File: src/rtl/core_types_pkg.sv
// core_types_pkg -- shared core types used by the instruction queue.
//   IQ_DEPTH      default instruction-queue entry count (power of 2, >= 2)
//   LOG_IQ_DEPTH  pointer width for the default depth
//   word_t        32-bit instruction word
//   pc_t          14-bit word-granular program counter
//   iq_entry_t    one queue entry: {instr, PC, nPC}
package core_types_pkg;

  localparam int IQ_DEPTH     = 4;
  localparam int LOG_IQ_DEPTH = $clog2(IQ_DEPTH);

  typedef logic [31:0] word_t;
  typedef logic [13:0] pc_t;

  typedef struct packed {
    word_t instr;
    pc_t   PC;
    pc_t   nPC;
  } iq_entry_t;

endpackage

File: src/rtl/instr_queue.sv
// instr_queue -- circular FIFO between fetch and dispatch.
//
// Optional feature: define INSTR_QUEUE_BYPASS_EN to let a fetched
// instruction reach dispatch in the same cycle when the queue is empty.
// Without it, fetch-to-dispatch latency is at least one cycle.
//
// Ports
//   CLK                          clock, rising edge
//   nRST                         asynchronous active-low reset
//   from_fetch_ivalid            fetched instruction valid this cycle
//   from_fetch_instr  [31:0]     fetched instruction
//   from_fetch_PC     [13:0]     word-granular PC of the instruction
//   from_fetch_nPC    [13:0]     predicted next PC
//   from_pipeline_take_resolved  mispredict flush; empties the queue
//   from_dispatch_ready          dispatch accepts the head this cycle
//   to_dispatch_valid            head valid
//   to_dispatch_instr [31:0]     head instruction
//   to_dispatch_PC    [13:0]     head PC
//   to_dispatch_nPC   [13:0]     head predicted next PC
//   to_core_control_full         queue full (from registered count only)
//   DUT_error                    registered: fetch pushed into a full queue
module instr_queue #(
  parameter int IQ_DEPTH = 4
) (
  input  logic        CLK,
  input  logic        nRST,
  input  logic        from_fetch_ivalid,
  input  logic [31:0] from_fetch_instr,
  input  logic [13:0] from_fetch_PC,
  input  logic [13:0] from_fetch_nPC,
  input  logic        from_pipeline_take_resolved,
  input  logic        from_dispatch_ready,
  output logic        to_dispatch_valid,
  output logic [31:0] to_dispatch_instr,
  output logic [13:0] to_dispatch_PC,
  output logic [13:0] to_dispatch_nPC,
  output logic        to_core_control_full,
  output logic        DUT_error
);
  import core_types_pkg::iq_entry_t;

  localparam int LOG_IQ_DEPTH = $clog2(IQ_DEPTH);
  localparam logic [LOG_IQ_DEPTH:0] FULL_CNT = (LOG_IQ_DEPTH + 1)'(IQ_DEPTH);

  iq_entry_t                 r_mem [IQ_DEPTH];
  logic [LOG_IQ_DEPTH-1:0]   r_head, r_tail;
  logic [LOG_IQ_DEPTH:0]     r_count;
  logic                      r_error;

  logic [LOG_IQ_DEPTH-1:0]   w_head_n, w_tail_n;
  logic [LOG_IQ_DEPTH:0]     w_count_n;
  logic                      w_error_n;
  logic                      w_full, w_byp, w_enq, w_deq;
  iq_entry_t                 w_wr_entry, w_head_entry;

  assign w_full       = (r_count == FULL_CNT);
  assign w_wr_entry   = '{instr: from_fetch_instr, PC: from_fetch_PC, nPC: from_fetch_nPC};
  assign w_head_entry = r_mem[r_head];

`ifdef INSTR_QUEUE_BYPASS_EN
  // Empty queue: present the fetched instruction directly. nRST gates it so
  // dispatch never sees a valid while the core is held in reset.
  assign w_byp = nRST & (r_count == '0) & from_fetch_ivalid & ~from_pipeline_take_resolved;
`else
  assign w_byp = 1'b0;
`endif

  assign to_dispatch_valid    = ((r_count != '0) | w_byp) & ~from_pipeline_take_resolved;
  assign to_dispatch_instr    = w_byp ? from_fetch_instr : w_head_entry.instr;
  assign to_dispatch_PC       = w_byp ? from_fetch_PC    : w_head_entry.PC;
  assign to_dispatch_nPC      = w_byp ? from_fetch_nPC   : w_head_entry.nPC;
  assign to_core_control_full = w_full;
  assign DUT_error            = r_error;

  // A bypassed instruction consumed by dispatch is never written; a stored
  // head is dequeued only when it is what dispatch actually saw.
  assign w_enq = from_fetch_ivalid & ~w_full & ~from_pipeline_take_resolved
               & ~(w_byp & from_dispatch_ready);
  assign w_deq = to_dispatch_valid & from_dispatch_ready & ~w_byp;

  // Pointer / count next state
  always_comb begin
    w_head_n  = r_head;
    w_tail_n  = r_tail;
    w_count_n = r_count;
    if (from_pipeline_take_resolved) begin
      w_head_n  = '0;
      w_tail_n  = '0;
      w_count_n = '0;
    end else begin
      if (w_enq) w_tail_n = r_tail + 1'b1;
      if (w_deq) w_head_n = r_head + 1'b1;
      case ({w_enq, w_deq})
        2'b10:   w_count_n = r_count + 1'b1;
        2'b01:   w_count_n = r_count - 1'b1;
        default: w_count_n = r_count;
      endcase
    end
  end

  always_ff @(posedge CLK or negedge nRST) begin
    if (!nRST) begin
      r_head  <= '0;
      r_tail  <= '0;
      r_count <= '0;
    end else begin
      r_head  <= w_head_n;
      r_tail  <= w_tail_n;
      r_count <= w_count_n;
    end
  end

  // Entry storage
  always_ff @(posedge CLK or negedge nRST) begin
    if (!nRST) begin
      for (int i = 0; i < IQ_DEPTH; i++) r_mem[i] <= '0;
    end else if (w_enq) begin
      r_mem[r_tail] <= w_wr_entry;
    end
  end

  // Error flag: a fetch arriving while full (and not flushed) is dropped.
  always_comb begin
    w_error_n = from_fetch_ivalid & w_full & ~from_pipeline_take_resolved;
  end

  always_ff @(posedge CLK or negedge nRST) begin
    if (!nRST) r_error <= 1'b0;
    else       r_error <= w_error_n;
  end

endmodule

File: config.mk
export PLATFORM = ihp-sg13g2
export DESIGN_NAME = instr_queue
export DESIGN_NICKNAME = d
export VERILOG_FILES = /design/src/rtl/core_types_pkg.sv /design/src/rtl/instr_queue.sv
export SDC_FILE = /design/constraint.sdc
export NUM_CORES = 1
export LEC_CHECK = 0
export BUFFER_PORTS_ARGS = -buffer_cell sg13g2_buf_2
export CORE_ASPECT_RATIO = 0.7
export CORE_MARGIN = 24
export CORE_UTILIZATION = 34
export CTS_CLUSTER_SIZE = 7
export DETAILED_ROUTE_END_ITERATION = 6
export SLEW_MARGIN = 20
export SYNTH_ARGS = -nofsm -noshare
export SYNTH_HDL_FRONTEND = slang
export SYNTH_SLANG_ARGS = --single-unit
File: constraint.sdc
create_clock -name CLK -period 2 [get_ports CLK]
set_clock_uncertainty 0.2 [all_clocks]
set_input_delay 0.2 -clock CLK [delete_from_list [all_inputs] [get_ports CLK]]
set_output_delay 0.2 -clock CLK [all_outputs]
set_load 0.05 [all_outputs]
* Yosys cells after proc, flatten, opt, wreduce, memory -nomap -nowiden
Cells that the tools add are included. W data, S select, Z words.
Operators by class: mux-type cells 12, bitwise logic cells 10, $lt $le $gt $ge 3, reductions and logical operators 5, equal/unequal tests 3, add/sub/neg operators 4
Operator list (count):
- $bwmux W240 | 1
- $mux W60 | 3
- $bmux W60 S2 | 1
- $demux W60 S2 | 1
- $mux W2 | 4
- $and A1 B1 Y1 | 6
- $ge A3 B3 Y1 const B | 2
- $not A2 Y3 | 2
- $pmux W3 S2 | 1
- $reduce_bool A3 Y1 | 2
- $add A2 B1 Y2 const B | 2
- $reduce_bool A2 Y1 | 2
- $add A3 B1 Y3 const B | 1
- $eq A3 B3 Y1 const B | 1
- $lt A3 B1 Y1 const B | 1
- $mux W3 | 1
- $sub A3 B1 Y3 const B | 1
- $eq A2 B1 Y1 const B | 1
- $eq A2 B2 Y1 const B | 1
- $not A1 Y1 | 2
- $logic_and A1 B1 Y1 | 1
Storage, ports and cells: bits in registers 248, bits of input ports 65, output and inout port bits 63

* Logic depth before layout (Yosys ltp)
Gate-level depths: netlist of the first run.
depth in word-level cells 7, gate-level depth with buffers 7, gate-level depth less buffers 4

* Worst setup path before layout of the first run
No wires, ideal clock.
kind register to output, start point register r_head[0], end point output to_dispatch_PC[0], data arrival time 0.944 ns, path buffers 2, setup slack 0.656 ns, cell stages (with the launch flop) 4, required time 1.600 ns, path through dfrbpq_1 > buf_1 > buf_2 > mux4_1
On the way: word-level cells in the longest chain between the ends 4
Ends and longest elaborated chain:
- from (decl) | RTL line instr_queue.sv:46 | logic [LOG_IQ_DEPTH-1:0] r_head, r_tail;
- from (signal assigned) | RTL line instr_queue.sv:107 | r_head <= w_head_n;
- $not A2 Y3 (implied by the code) | RTL line instr_queue.sv:58 | assign w_head_entry = r_mem[r_head];
- $bmux W60 S2 | RTL line instr_queue.sv:58
- $mux W60 (implied by the code) (2 in a row) | RTL line instr_queue.sv:58
- to (decl) | RTL line instr_queue.sv:35 | output logic [13:0] to_dispatch_PC,
Every way passes these cells. The select of a mux whose other input is x is not followed.

* Worst setup path after layout of the first run
start point input from_fetch_ivalid, end point register r_mem[13] (netlist bit)
On the way: word-level cells in the longest chain between the ends 2
Ends and longest elaborated chain:
- from (decl) | RTL line instr_queue.sv:27 | input logic from_fetch_ivalid,
- $and A1 B1 Y1 (2 in a row) | RTL line instr_queue.sv:77 | assign w_enq = from_fetch_ivalid & ~w_full & ~from_pipeline_take_resolved
- to (signal, indexed assignment) | RTL line instr_queue.sv:118 | r_mem[r_tail] <= w_wr_entry;
- to (decl) | RTL line instr_queue.sv:45 | iq_entry_t r_mem [IQ_DEPTH];
Every way passes these cells. A chain may end at the register's enable or synchronous reset.

==> impl_results.html, run 1 <==
<table>
<tr><th>Metric</th><th>Value</th></tr>
<tr><th colspan="2">Status</th></tr>
<tr><td>Run status</td><td>completed</td></tr>
<tr><th colspan="2">Pwr</th></tr>
<tr><td>Sequential Power Share</td><td>53.9%</td></tr>
<tr><td>Share of total power consumed by net switching</td><td>between 10% and 20%</td></tr>
<tr><td>P_int</td><td>13.3 mW</td></tr>
<tr><td>Cell leakage power</td><td>about 2300 nW</td></tr>
<tr><td>Largest voltage drop on the vdd net</td><td>between 8000 and 9000 uV</td></tr>
<tr><td>Total power density per cell area</td><td>673 mW/mm^2</td></tr>
<tr><td>Reported net switching power</td><td>around 3.2 mW</td></tr>
<tr><td>Proportion of power drawn by combinational gates</td><td>between 10 and 15%</td></tr>
<tr><td>Part of the total power dissipated in the clock network</td><td>slightly above 30%</td></tr>
<tr><td>Total power</td><td>between 15 and 20 mW</td></tr>
<tr><th colspan="2">Die</th></tr>
<tr><td>Initial cell density of the core</td><td>between 30% and 40%</td></tr>
<tr><td>Die outline height</td><td>around 250 um</td></tr>
<tr><td>Die Wd</td><td>~340 um</td></tr>
<tr><td>Ports placed on the boundary</td><td>128</td></tr>
<tr><td>Tap Count</td><td>0</td></tr>
<tr><td>Area inside the core boundary</td><td>0.0583 mm^2</td></tr>
<tr><td>Floorplan die area</td><td>roughly 0.085 mm^2</td></tr>
<tr><td>Number of rows in the core area</td><td>53</td></tr>
<tr><th colspan="2">Critical path</th></tr>
<tr><td>Category of the worst setup path capture point</td><td>register</td></tr>
<tr><td>Setup CP Type</td><td>primary input to register</td></tr>
<tr><td>WP data required</td><td>just under 2000 ps</td></tr>
<tr><td>CP Launch Type</td><td>primary input</td></tr>
<tr><td>Maximum fanout along the worst path</td><td>8</td></tr>
<tr><td>Critical Path AT</td><td>between 1500 and 2000 ps</td></tr>
<tr><th colspan="2">Clock tree</th></tr>
<tr><td>Buffer cell driving the clock tree root</td><td>sg13g2_buf_16</td></tr>
<tr><td>Cts bufs inserted</td><td>45</td></tr>
<tr><td>Total setup buffers inserted after CTS</td><td>0</td></tr>
<tr><td>Clock transition at the registers of the reported paths</td><td>around 20 ps</td></tr>
<tr><td>Clock tree from TritonCTS</td><td>built</td></tr>
<tr><td>Clk sink count</td><td>between 200 and 250</td></tr>
<tr><td>Number of resized instances in the post-cts repair step</td><td>0</td></tr>
<tr><td>Buffers from clock root to sink, at most</td><td>3</td></tr>
<tr><td>H-tree depth reported by CTS</td><td>3</td></tr>
<tr><td>Clock insertion delay at the later pin of the skew report</td><td>260 ps</td></tr>
<tr><th colspan="2">STA</th></tr>
<tr><td>Slew headroom</td><td>about 86%</td></tr>
<tr><td>Final setup violating endpoints</td><td>0</td></tr>
<tr><td>Shortest period the worst path allows</td><td>1820 ps</td></tr>
<tr><td>Final hold slack</td><td>113 ps</td></tr>
<tr><td>Unrepaired setup endpoints after global routing</td><td>no</td></tr>
<tr><td>Final Max Slew Viols</td><td>0</td></tr>
<tr><td>Post-route clock period utilization</td><td>about nine tenths</td></tr>
<tr><td>Final worst slack</td><td>180 ps</td></tr>
<tr><td>Highest clock rate</td><td>550 MHz</td></tr>
<tr><td>Setup TNS after final layout</td><td>0 ps</td></tr>
<tr><td>Pins over their fanout limit</td><td>0</td></tr>
<tr><td>Transition time at the pin with the least slew margin</td><td>356 ps</td></tr>
<tr><td>Hold Violations, Final</td><td>0</td></tr>
<tr><th colspan="2">Route</th></tr>
<tr><td>Post-route DRC violation count</td><td>0</td></tr>
<tr><td>Per-cell via count in the routed design</td><td>roughly 6.5</td></tr>
<tr><td>Router iterations before antenna repair</td><td>4</td></tr>
<tr><td>Routed wire length</td><td>about 37 mm</td></tr>
<tr><td>Vias</td><td>a little over 6000</td></tr>
<tr><td>Count of routing violations after the opening detailed-route iteration</td><td>between 200 and 250</td></tr>
<tr><td>Routed WL per cell</td><td>between 30 and 40 um</td></tr>
<tr><td>Remaining number of nets flagged by the antenna check after routing</td><td>0</td></tr>
<tr><th colspan="2">Synthesis</th></tr>
<tr><td>Most common cell in the netlist</td><td>sg13g2_dfrbpq_1</td></tr>
<tr><td>Multiplexer fraction of the synthesized cell area</td><td>32.9%</td></tr>
<tr><td>Cell type with the largest total area after synthesis</td><td>sg13g2_dfrbpq_1</td></tr>
<tr><td>Yosys warning total</td><td>1</td></tr>
<tr><td>Synth Area per Inst</td><td>~31 um^2</td></tr>
<tr><td>Most numerous cell types in the synthesized netlist</td><td>248 x sg13g2_dfrbpq_1, 240 x sg13g2_mux2_1, 60 x sg13g2_mux4_1</td></tr>
<tr><td>Most used DFF post-synth</td><td>sg13g2_dfrbpq_1</td></tr>
<tr><td>Post-synthesis sequential area ratio</td><td>~60%</td></tr>
<tr><td>Main combinational cell family by area after synthesis</td><td>multiplexers</td></tr>
<tr><td>Compound-Gate Fraction of Synth Area</td><td>less than 1%</td></tr>
<tr><td>Area share of xor/xnor cells in the synthesized design</td><td>less than 1%</td></tr>
<tr><td>Library cells used by synthesis</td><td>26</td></tr>
<tr><td>FF+latch count, synth</td><td>~250</td></tr>
<tr><td>Combined area of all synthesized cells</td><td>about 0.02 mm^2</td></tr>
<tr><td>Post-synthesis net count</td><td>about 710</td></tr>
<tr><td>Top post-synthesis cells by area</td><td>sg13g2_dfrbpq_1 60%, sg13g2_mux2_1 22%, sg13g2_mux4_1 11%</td></tr>
<tr><td>Top cell type's share of synthesized area</td><td>between 60% and 70%</td></tr>
<tr><td>Cells after synthesis</td><td>around 640</td></tr>
<tr><td>Simple-gate portion of the synthesized area</td><td>1.49%</td></tr>
<tr><th colspan="2">GRT</th></tr>
<tr><td>Via count of the first global-routing pass</td><td>7354</td></tr>
<tr><td>Largest net degree at the start of global routing</td><td>9</td></tr>
<tr><td>First-pass GRT wire length</td><td>around 56 mm</td></tr>
<tr><td>Grt ovf</td><td>0</td></tr>
<tr><td>Antenna violations before repair</td><td>0</td></tr>
<tr><td>All-Layer GR Usage</td><td>under 10%</td></tr>
<tr><th colspan="2">Finish</th></tr>
<tr><td>Multi-input logic area</td><td>slightly above 0.007 mm^2</td></tr>
<tr><td>Synthesis-to-layout area growth</td><td>21.7%</td></tr>
<tr><td># nets final</td><td>between 1000 and 1500</td></tr>
<tr><td>Storage element area</td><td>0.0121 mm^2</td></tr>
<tr><td>Cell area after layout</td><td>about 0.025 mm^2</td></tr>
<tr><td>Share of the core filled with cells</td><td>a little over two fifths</td></tr>
<tr><td>Fraction of final layout cells sized beyond drive strength 1</td><td>between 20% and 30%</td></tr>
<tr><td>Final instance count without filler cells</td><td>roughly 950</td></tr>
<tr><td>Fillers</td><td>about 3200</td></tr>
<tr><td>Count of inserted antenna diode cells</td><td>0</td></tr>
<tr><th colspan="2">Placement</th></tr>
<tr><td>Post-detailed-placement cell area</td><td>approximately 0.021 mm^2</td></tr>
<tr><td>Post-detail-place hpwl</td><td>between 20 and 30 mm</td></tr>
<tr><td>Worst-case setup slack after placement</td><td>157 ps</td></tr>
<tr><td>Input/output buffers</td><td>approximately 130</td></tr>
<tr><td>Routability congestion estimate from global placement</td><td>roughly 0.53</td></tr>
<tr><td>Cell count after placement</td><td>836</td></tr>
<tr><th colspan="2">Job</th></tr>
<tr><td>Number of maximum-capacitance violations</td><td>0</td></tr>
<tr><th colspan="2">Worst hold path</th></tr>
<tr><td>HP Class</td><td>register to register</td></tr>
</table>
## timing repair
| action | in CTS | in global routing |
|---|---|---|
| setup endpoints to repair | 0 | 1 |
| hold buffers | 63 | 0 |
| hold endpoints to repair | 245 | 0 |
## power groups by stage
stage | Clock (mW) | Combinational [mW] | Sequential, mW
floorplan | 0 | 1.83 | 8.81
CTS | 5.21 | 2.50 | 8.94
detailed placement | 0 | 2.40 | 8.98
global route | 5.40 | 2.63 | 9.03
finish | 5.16 | 2.46 | 8.92
global placement | 0 | 2.39 | 8.96
## final cells by class
class,instances,area share (%)
clock inverters,1,0.0443
flip-flops and latches,248,49.4
clock buffers,49,9.04
repair buffers,304,12.7
inverters,3,0.0664
multi-input cells,344,28.8
## cells in the final DEF, fill, tap and decap left out, types with 2 or more instances in the layout
cell type	instances
sg13g2_nand3_1	2
sg13g2_mux4_1	60
sg13g2_nor2_1	9
sg13g2_xnor2_1	2
sg13g2_dfrbpq_1	248
sg13g2_buf_16	49
sg13g2_buf_8	2
sg13g2_mux2_1	240
sg13g2_nor2b_1	4
sg13g2_buf_1	86
sg13g2_and2_1	3
sg13g2_o21ai_1	4
sg13g2_nor3_1	4
sg13g2_dlygate4sd3_1	63
sg13g2_nand2_1	3
sg13g2_buf_2	149
sg13g2_a21oi_1	2
sg13g2_nand3b_1	2
sg13g2_inv_1	3
sg13g2_buf_4	4
sg13g2_and3_1	3
## final timing paths
path / from / to / slack [ps] / depth (start not counted)
worst max-delay path: from_fetch_ivalid / r_mem[13] / 180 / 8
max in group asynchronous: nRST / r_mem[62] / 990 / 4
worst max register to register: r_count[0] / r_mem[13] / 330 / 6
min in group asynchronous: nRST / r_mem[228] / 120 / 2
worst min register to register: r_mem[4] / r_mem[4] / 110 / 1
worst min-delay path: r_mem[4] / r_mem[4] / 110 / 1
## layer usage
layer	up-vias	GRT usage (%)	routed length (um)
Metal1	3276	-	-
Metal2	2919	12.1	17700
Metal3	20	10.9	19600
Metal4	0	0	110
Metal5	-	0	0
## kinds of logic (layout without fill, tap and decap cells)
group                     Yosys count  count (layout)
and+or+nand+nor                    33              33
AOI/OAI and AO/OA                   8               8
xor gates and xnor gates            3               3
DFF                               248             248
muxes                             300             300
buffers and inverters              50             357
## sequential cells by signal, indices dropped and copies added (netlist names)
signal / cells
DUT_error: 1
r_tail: 2
r_mem: 240
r_head: 2
r_count: 3
## critical path, cell delays in order
cell	delay [ps]
sg13g2_dlygate4sd3_1	340
sg13g2_buf_2	110
sg13g2_inv_1	80
sg13g2_a21oi_2	150
sg13g2_nand4_1	250
sg13g2_buf_2	220
sg13g2_buf_1	230
sg13g2_mux2_1	180
Power figures use the tool's default switching activity.
==> inputs of run 2 (changes only) <==
--- a/config.mk
+++ b/config.mk
@@ -6,7 +6,7 @@
 export NUM_CORES = 1
 export LEC_CHECK = 0
 export BUFFER_PORTS_ARGS = -buffer_cell sg13g2_buf_2
-export CORE_ASPECT_RATIO = 0.7
+export CORE_ASPECT_RATIO = 1.2
 export CORE_MARGIN = 24
 export CORE_UTILIZATION = 34
 export CTS_CLUSTER_SIZE = 7
==> run 2 against run 1 <==
- sequential power is essentially flat
- power shrank 2.4%
- final cell count is 0.84% higher
- largest cell class unchanged
- highest routed layer unchanged
==> impl_results.html, run 2 (synthesis results as in run 1) <==
<table>
<tr><th>Metric</th><th>Value</th></tr>
<tr><th colspan="2">Status</th></tr>
<tr><td>Run status</td><td>completed</td></tr>
<tr><th colspan="2">Job</th></tr>
<tr><td>Number of maximum-capacitance violations</td><td>0</td></tr>
<tr><th colspan="2">Critical path</th></tr>
<tr><td>Setup CP Type</td><td>primary input to register</td></tr>
<tr><td>WP data required</td><td>just under 2000 ps</td></tr>
<tr><td>CP Launch Type</td><td>primary input</td></tr>
<tr><td>Register-to-Register Setup Slack</td><td>about 250 ps</td></tr>
<tr><td>Critical Path AT</td><td>approximately 1800 ps</td></tr>
<tr><td>End of the worst register-to-register path</td><td>r_mem[0]</td></tr>
<tr><td>Category of the worst setup path capture point</td><td>register</td></tr>
<tr><td>Source of the worst register-to-register timing path</td><td>r_count[0]</td></tr>
<tr><td>Maximum fanout along the worst path</td><td>8</td></tr>
<tr><td>Worst Reg2Reg Path Length in Cells</td><td>7</td></tr>
<tr><td>Timing startpoint of the critical path</td><td>from_fetch_ivalid</td></tr>
<tr><th colspan="2">Finish</th></tr>
<tr><td>Flip-flop count of the largest register after layout</td><td>240</td></tr>
<tr><td>Count of inserted antenna diode cells</td><td>0</td></tr>
<tr><td>Synthesis-to-layout area growth</td><td>21.2%</td></tr>
<tr><td>Fillers</td><td>approximately 3200</td></tr>
<tr><td>Share of the core filled with cells</td><td>about 42%</td></tr>
<tr><td>Multi-input logic area</td><td>about 0.007 mm^2</td></tr>
<tr><td>Storage element area</td><td>between 0.01 and 0.015 mm^2</td></tr>
<tr><td>Commonest cells after routing, fill and taps aside</td><td>247 x sg13g2_dfrbpq_1, 240 x sg13g2_mux2_1, 146 x sg13g2_buf_2</td></tr>
<tr><td>Largest registers</td><td>r_mem: 240 flops, r_count: 3 flops</td></tr>
<tr><td>Fraction of final layout cells sized beyond drive strength 1</td><td>between 20% and 30%</td></tr>
<tr><td>Register with the most flip-flops</td><td>r_mem</td></tr>
<tr><td>Commonest non-fill, non-tap cell in the layout</td><td>sg13g2_dfrbpq_1</td></tr>
<tr><td># nets final</td><td>1019</td></tr>
<tr><th colspan="2">STA</th></tr>
<tr><td>Final setup violating endpoints</td><td>0</td></tr>
<tr><td>Shortest period the worst path allows</td><td>1850 ps</td></tr>
<tr><td>Post-route clock period utilization</td><td>a little over 90%</td></tr>
<tr><td>Final worst slack</td><td>153 ps</td></tr>
<tr><td>Hold Violations, Final</td><td>0</td></tr>
<tr><td>Final Max Slew Viols</td><td>0</td></tr>
<tr><td>Setup TNS after final layout</td><td>0 ps</td></tr>
<tr><td>Unrepaired setup endpoints after global routing</td><td>no</td></tr>
<tr><td>Pins over their fanout limit</td><td>0</td></tr>
<tr><td>Slew headroom</td><td>around 88%</td></tr>
<tr><td>Transition time at the pin with the least slew margin</td><td>a little over 300 ps</td></tr>
<tr><td>Highest clock rate</td><td>approximately 540 MHz</td></tr>
<tr><th colspan="2">Clock tree</th></tr>
<tr><td>Buffers from clock root to sink, at most</td><td>3</td></tr>
<tr><td>Clock transition at the registers of the reported paths</td><td>about 20 ps</td></tr>
<tr><td>H-tree depth reported by CTS</td><td>3</td></tr>
<tr><td>Buffer cell driving the clock tree root</td><td>sg13g2_buf_8</td></tr>
<tr><td>Clk sink count</td><td>between 200 and 250</td></tr>
<tr><td>Total setup buffers inserted after CTS</td><td>0</td></tr>
<tr><td>Clock tree from TritonCTS</td><td>built</td></tr>
<tr><td>Clock insertion delay at the later pin of the skew report</td><td>300 ps</td></tr>
<tr><td>Cts bufs inserted</td><td>between 40 and 50</td></tr>
<tr><th colspan="2">Worst hold path</th></tr>
<tr><td>Hold path endpoint</td><td>r_mem[53]</td></tr>
<tr><td>Hold path depth</td><td>1</td></tr>
<tr><td>Hold path start</td><td>r_mem[53]</td></tr>
<tr><td>HP Class</td><td>register to register</td></tr>
<tr><th colspan="2">Pwr</th></tr>
<tr><td>P_int</td><td>13.0 mW</td></tr>
<tr><td>Share of total power consumed by net switching</td><td>19.6%</td></tr>
<tr><td>Total power density per cell area</td><td>660 mW/mm^2</td></tr>
<tr><td>Sequential Power Share</td><td>55.2%</td></tr>
<tr><td>Cell leakage power</td><td>roughly 2300 nW</td></tr>
<tr><td>Largest voltage drop on the vdd net</td><td>between 4000 and 5000 uV</td></tr>
<tr><td>Part of the total power dissipated in the clock network</td><td>slightly below 30%</td></tr>
<tr><td>Proportion of power drawn by combinational gates</td><td>~15%</td></tr>
<tr><td>Reported net switching power</td><td>around 3.2 mW</td></tr>
<tr><th colspan="2">GRT</th></tr>
<tr><td>Largest net degree at the start of global routing</td><td>9</td></tr>
<tr><td>First-pass GRT wire length</td><td>56.1 mm</td></tr>
<tr><td>Antenna violations before repair</td><td>0</td></tr>
<tr><td>All-Layer GR Usage</td><td>under 10%</td></tr>
<tr><td>Grt ovf</td><td>0</td></tr>
<tr><td>Via count of the first global-routing pass</td><td>~7300</td></tr>
<tr><th colspan="2">Route</th></tr>
<tr><td>Metal2 wire length</td><td>~21 mm</td></tr>
<tr><td>Total Metal3 wirelength after detailed routing</td><td>~16 mm</td></tr>
<tr><td>Router iterations before antenna repair</td><td>4</td></tr>
<tr><td>Routed wire length</td><td>between 30 and 40 mm</td></tr>
<tr><td>Highest metal layer with signal wires</td><td>Metal4</td></tr>
<tr><td>Routed WL per cell</td><td>about 39 um</td></tr>
<tr><td>Remaining number of nets flagged by the antenna check after routing</td><td>0</td></tr>
<tr><td>Count of routing violations after the opening detailed-route iteration</td><td>about 210</td></tr>
<tr><td>Post-route DRC violation count</td><td>0</td></tr>
<tr><td>Vias</td><td>6299</td></tr>
<tr><td>Metal4 Routed Length</td><td>57 um</td></tr>
<tr><td>Per-cell via count in the routed design</td><td>around 6.6</td></tr>
<tr><th colspan="2">Placement</th></tr>
<tr><td>Post-detail-place hpwl</td><td>between 20 and 30 mm</td></tr>
<tr><td>Input/output buffers</td><td>127</td></tr>
<tr><td>Worst-case setup slack after placement</td><td>roughly 170 ps</td></tr>
<tr><td>Routability congestion estimate from global placement</td><td>0.505</td></tr>
<tr><th colspan="2">Die</th></tr>
<tr><td>Die Wd</td><td>around 270 um</td></tr>
<tr><td>Ports placed on the boundary</td><td>about 130</td></tr>
<tr><td>Number of rows in the core area</td><td>between 60 and 70</td></tr>
<tr><td>Die outline height</td><td>between 300 and 400 um</td></tr>
<tr><td>Area inside the core boundary</td><td>0.0580 mm^2</td></tr>
<tr><td>Tap Count</td><td>0</td></tr>
<tr><td>Floorplan die area</td><td>roughly 0.085 mm^2</td></tr>
<tr><td>Initial cell density of the core</td><td>approximately a third</td></tr>
</table>
## run 2: worst max-delay path: stages
cell and delay, ps:
sg13g2_dlygate4sd3_1 340, sg13g2_buf_2 100, sg13g2_inv_1 70, sg13g2_a21oi_2 140, sg13g2_nand4_1 270, sg13g2_buf_4 200, sg13g2_buf_4 100, sg13g2_buf_1 210
sg13g2_mux2_1 190
## run 2: power by group through the flow
| stage | registers [mW] | clock network (mW) | logic, mW |
|---|---|---|---|
| 6_report | 8.92 | 4.78 | 2.45 |
| 4_1_cts | 8.94 | 4.84 | 2.50 |
| 3_5_place_dp | 8.98 | 0 | 2.40 |
| 2_1_floorplan | 8.81 | 0 | 1.83 |
| 3_3_place_gp | 8.97 | 0 | 2.38 |
| 5_1_grt | 9.03 | 5.02 | 2.64 |
## run 2: worst max-delay path by stage
stage,endpoint
floorplan,to_dispatch_PC[0]
global placement,r_mem[63]
detailed placement,r_mem[0]
CTS,to_dispatch_instr[3]
global route,r_mem[25]
finish,r_mem[0]
## run 2: metal layers
layer | track usage (%) | vias up
Metal4 | 0 | 0
Metal2 | 14.6 | 2978
Metal5 | 0 | -
Metal3 | 9.03 | 18
Metal1 | - | 3303
## run 2: what timing repair did
item / in CTS / in global routing
gates resized for setup: 0 / 1
hold endpoints to repair: 248 / 0
hold buffers: 63 / 0
setup endpoints to repair: 0 / 3
## run 2: through the flow
step / power [mW] / hold slack, ps / area [um^2] / std cells
floorplan: 10.6 / 90.5 / 20200 / 642
global placement: 11.3 / 108 / 21400 / 843
detailed placement: 11.4 / 109 / 21400 / 844
CTS: 16.3 / 111 / 24500 / 957
global route: 16.7 / 110 / 24500 / 957
finish: 16.1 / 113 / 24500 / 957
## run 2: layout make-up
cell class,count,area share [%]
Sequential cell,248,49.7
Multi-Input combinational cell,344,28.9
Inverter,3,0.0667
Clock inverter,1,0.0445
Timing Repair Buffer,312,13.1
Clock buffer,49,8.28
==> inputs of run 3 (changes only) <==
--- a/config.mk
+++ b/config.mk
@@ -6,7 +6,7 @@
 export NUM_CORES = 1
 export LEC_CHECK = 0
 export BUFFER_PORTS_ARGS = -buffer_cell sg13g2_buf_2
-export CORE_ASPECT_RATIO = 1.2
+export CORE_ASPECT_RATIO = 2
 export CORE_MARGIN = 24
 export CORE_UTILIZATION = 34
 export CTS_CLUSTER_SIZE = 7
==> run 3 against run 2 <==
- power is 2.7% higher
- register-to-register slack better by 180 ps
- critical path depth is 5 lower
- final cell count is 0.21% lower
==> impl_results.html, run 3 (synthesis results as in run 1) <==
<table>
<tr><th>Metric</th><th>Value</th></tr>
<tr><th colspan="2">STA</th></tr>
<tr><td>Final setup violating endpoints</td><td>0</td></tr>
<tr><td>Unrepaired setup endpoints after global routing</td><td>no</td></tr>
<tr><td>Final hold slack</td><td>a little over 100 ps</td></tr>
<tr><td>Final Max Slew Viols</td><td>0</td></tr>
<tr><td>Slew headroom</td><td>between 80% and 90%</td></tr>
<tr><td>Setup TNS after final layout</td><td>0 ps</td></tr>
<tr><td>Transition time at the pin with the least slew margin</td><td>296 ps</td></tr>
<tr><td>Shortest period the worst path allows</td><td>1790 ps</td></tr>
<tr><td>Hold Violations, Final</td><td>0</td></tr>
<tr><td>Pins over their fanout limit</td><td>0</td></tr>
<tr><td>Highest clock rate</td><td>between 500 and 600 MHz</td></tr>
<tr><td>Post-route clock period utilization</td><td>89.5%</td></tr>
<tr><th colspan="2">Finish</th></tr>
<tr><td>Synthesis-to-layout area growth</td><td>22.6%</td></tr>
<tr><td>Commonest cells after routing, fill and taps aside</td><td>248 x sg13g2_dfrbpq_1, 240 x sg13g2_mux2_1, 148 x sg13g2_buf_2</td></tr>
<tr><td>Commonest non-fill, non-tap cell in the layout</td><td>sg13g2_dfrbpq_1</td></tr>
<tr><td>Multi-input logic area</td><td>around 0.0071 mm^2</td></tr>
<tr><td>Storage element area</td><td>roughly 0.012 mm^2</td></tr>
<tr><td>Register with the most flip-flops</td><td>r_mem</td></tr>
<tr><td>Largest registers</td><td>r_mem: 240 flops, r_count: 3 flops</td></tr>
<tr><td>Flip-flop count of the largest register after layout</td><td>240</td></tr>
<tr><td>Fillers</td><td>3248</td></tr>
<tr><td>Fraction of final layout cells sized beyond drive strength 1</td><td>between 20% and 30%</td></tr>
<tr><td>Count of inserted antenna diode cells</td><td>0</td></tr>
<tr><td># nets final</td><td>between 1000 and 1500</td></tr>
<tr><th colspan="2">Clock tree</th></tr>
<tr><td>Clock tree from TritonCTS</td><td>built</td></tr>
<tr><td>Clk sink count</td><td>248</td></tr>
<tr><td>Clock transition at the registers of the reported paths</td><td>around 20 ps</td></tr>
<tr><td>Buffer cell driving the clock tree root</td><td>sg13g2_buf_16</td></tr>
<tr><td>H-tree depth reported by CTS</td><td>3</td></tr>
<tr><td>Number of resized instances in the post-cts repair step</td><td>0</td></tr>
<tr><td>Clock insertion delay at the later pin of the skew report</td><td>~270 ps</td></tr>
<tr><td>Buffers from clock root to sink, at most</td><td>3</td></tr>
<tr><td>Number of hold buffers added after CTS</td><td>63</td></tr>
<tr><td>Total setup buffers inserted after CTS</td><td>0</td></tr>
<tr><td>Cts bufs inserted</td><td>45</td></tr>
<tr><th colspan="2">GRT</th></tr>
<tr><td>Via count of the first global-routing pass</td><td>roughly 7400</td></tr>
<tr><td>GRT Metal4 Usage</td><td>0%</td></tr>
<tr><td>Grt Metal2 use</td><td>between 15 and 20%</td></tr>
<tr><td>GR Layer Usage Metal3</td><td>just over 9%</td></tr>
<tr><td>Grt ovf</td><td>0</td></tr>
<tr><td>Busiest metal layer after global routing</td><td>Metal2</td></tr>
<tr><td>All-Layer GR Usage</td><td>~6%</td></tr>
<tr><td>Largest net degree at the start of global routing</td><td>9</td></tr>
<tr><td>First-pass GRT wire length</td><td>58.1 mm</td></tr>
<tr><td>Antenna violations before repair</td><td>0</td></tr>
<tr><th colspan="2">Route</th></tr>
<tr><td>Routed wire length</td><td>between 30 and 40 mm</td></tr>
<tr><td>Remaining number of nets flagged by the antenna check after routing</td><td>0</td></tr>
<tr><td>Count of routing violations after the opening detailed-route iteration</td><td>224</td></tr>
<tr><td>Per-cell via count in the routed design</td><td>around 6.7</td></tr>
<tr><td>Routed WL per cell</td><td>between 40 and 50 um</td></tr>
<tr><td>Post-route DRC violation count</td><td>0</td></tr>
<tr><td>Metal4 Routed Length</td><td>~270 um</td></tr>
<tr><td>Router iterations before antenna repair</td><td>4</td></tr>
<tr><td>Metal2 wire length</td><td>21.4 mm</td></tr>
<tr><td>Vias</td><td>approximately 6400</td></tr>
<tr><td>Total Metal3 wirelength after detailed routing</td><td>approximately 17 mm</td></tr>
<tr><th colspan="2">Die</th></tr>
<tr><td>Die outline height</td><td>393 um</td></tr>
<tr><td>Initial cell density of the core</td><td>between 30% and 40%</td></tr>
<tr><td>Tap Count</td><td>0</td></tr>
<tr><td>Number of rows in the core area</td><td>90</td></tr>
<tr><td>Area inside the core boundary</td><td>~0.059 mm^2</td></tr>
<tr><td>Die Wd</td><td>about 220 um</td></tr>
<tr><td>Floorplan die area</td><td>about 0.087 mm^2</td></tr>
<tr><td>Ports placed on the boundary</td><td>between 100 and 150</td></tr>
<tr><th colspan="2">Critical path</th></tr>
<tr><td>Slowest-stage cell, CP</td><td>sg13g2_dfrbpq_1</td></tr>
<tr><td>Critical Path AT</td><td>between 1000 and 1500 ps</td></tr>
<tr><td>Category of the worst setup path capture point</td><td>output port</td></tr>
<tr><td>Chain of cells forming the critical path</td><td>buf_8, buf_1, mux4_1, buf_2</td></tr>
<tr><td>WP data required</td><td>roughly 1600 ps</td></tr>
<tr><td>Maximum fanout along the worst path</td><td>8</td></tr>
<tr><td>CP Launch Type</td><td>register</td></tr>
<tr><td>Setup CP Type</td><td>register to output port</td></tr>
<tr><td>Largest stage delay on the critical path</td><td>roughly 360 ps</td></tr>
<tr><th colspan="2">Pwr</th></tr>
<tr><td>Total power density per cell area</td><td>roughly 670 mW/mm^2</td></tr>
<tr><td>Largest voltage drop on the vdd net</td><td>7010 uV</td></tr>
<tr><td>Cell leakage power</td><td>about 2300 nW</td></tr>
<tr><td>Total power</td><td>roughly 17 mW</td></tr>
<tr><th colspan="2">Placement</th></tr>
<tr><td>Routability congestion estimate from global placement</td><td>0.511</td></tr>
<tr><td>Post-detail-place hpwl</td><td>roughly 29 mm</td></tr>
<tr><td>Input/output buffers</td><td>about 130</td></tr>
<tr><th colspan="2">Worst hold path</th></tr>
<tr><td>HP Class</td><td>primary input to asynchronous set/reset pin</td></tr>
<tr><th colspan="2">Job</th></tr>
<tr><td>Number of maximum-capacitance violations</td><td>0</td></tr>
<tr><th colspan="2">Status</th></tr>
<tr><td>Run status</td><td>completed</td></tr>
</table>
[run 3: final cells by class]
| cell class | count | share of cell area [%] |
|---|---|---|
| Timing Repair Buffer | 310 | 13.3 |
| Inverter | 3 | 0.0659 |
| Clock inverter | 1 | 0.0440 |
| Clock buffer | 49 | 8.97 |
| Multi-Input combinational cell | 344 | 28.5 |
| Sequential cell | 248 | 49.1 |
[run 3: path summary, 6_finish.rpt]
check                           slack (ps)                  to  startpoint  cells past startpoint
max in group asynchronous              900          r_mem[164]        nRST                      4
worst max-delay path                   210  to_dispatch_nPC[6]   r_head[0]                      4
worst min-delay path                   100          r_mem[213]        nRST                      2
min in group CLK                       110           r_mem[82]   r_mem[82]                      1
worst min register to register         110           r_mem[82]   r_mem[82]                      1
worst max register to register         430           r_mem[93]  r_count[0]                      6
[run 3: per-layer routing]
layer,part of all wire (%),up-vias
Metal5,0,-
Metal3,44,34
Metal4,0.71,0
Metal2,56,3052
Metal1,-,3294
[run 3: power breakdown]
part	switching [mW]	internal [mW]
combinational	1.18	1.30
clock	1.62	3.56
sequential	0.447	8.48
[run 3: critical path: cells and delay by family, from the launching register on]
family	cells	cell delay (ps)
mux	1	260
buf+inv	3	490
flops	1	360
[run 3: stage by stage]
step	worst slack (ps)	std cells	util, %	instance area (um^2)
floorplan	656	642	-	20200
global placement	374	842	36.7	21500
detailed placement	367	842	36.7	21500
CTS	150	955	42.2	24800
global route	88.6	955	42.2	24800
finish	210	955	42.2	24800
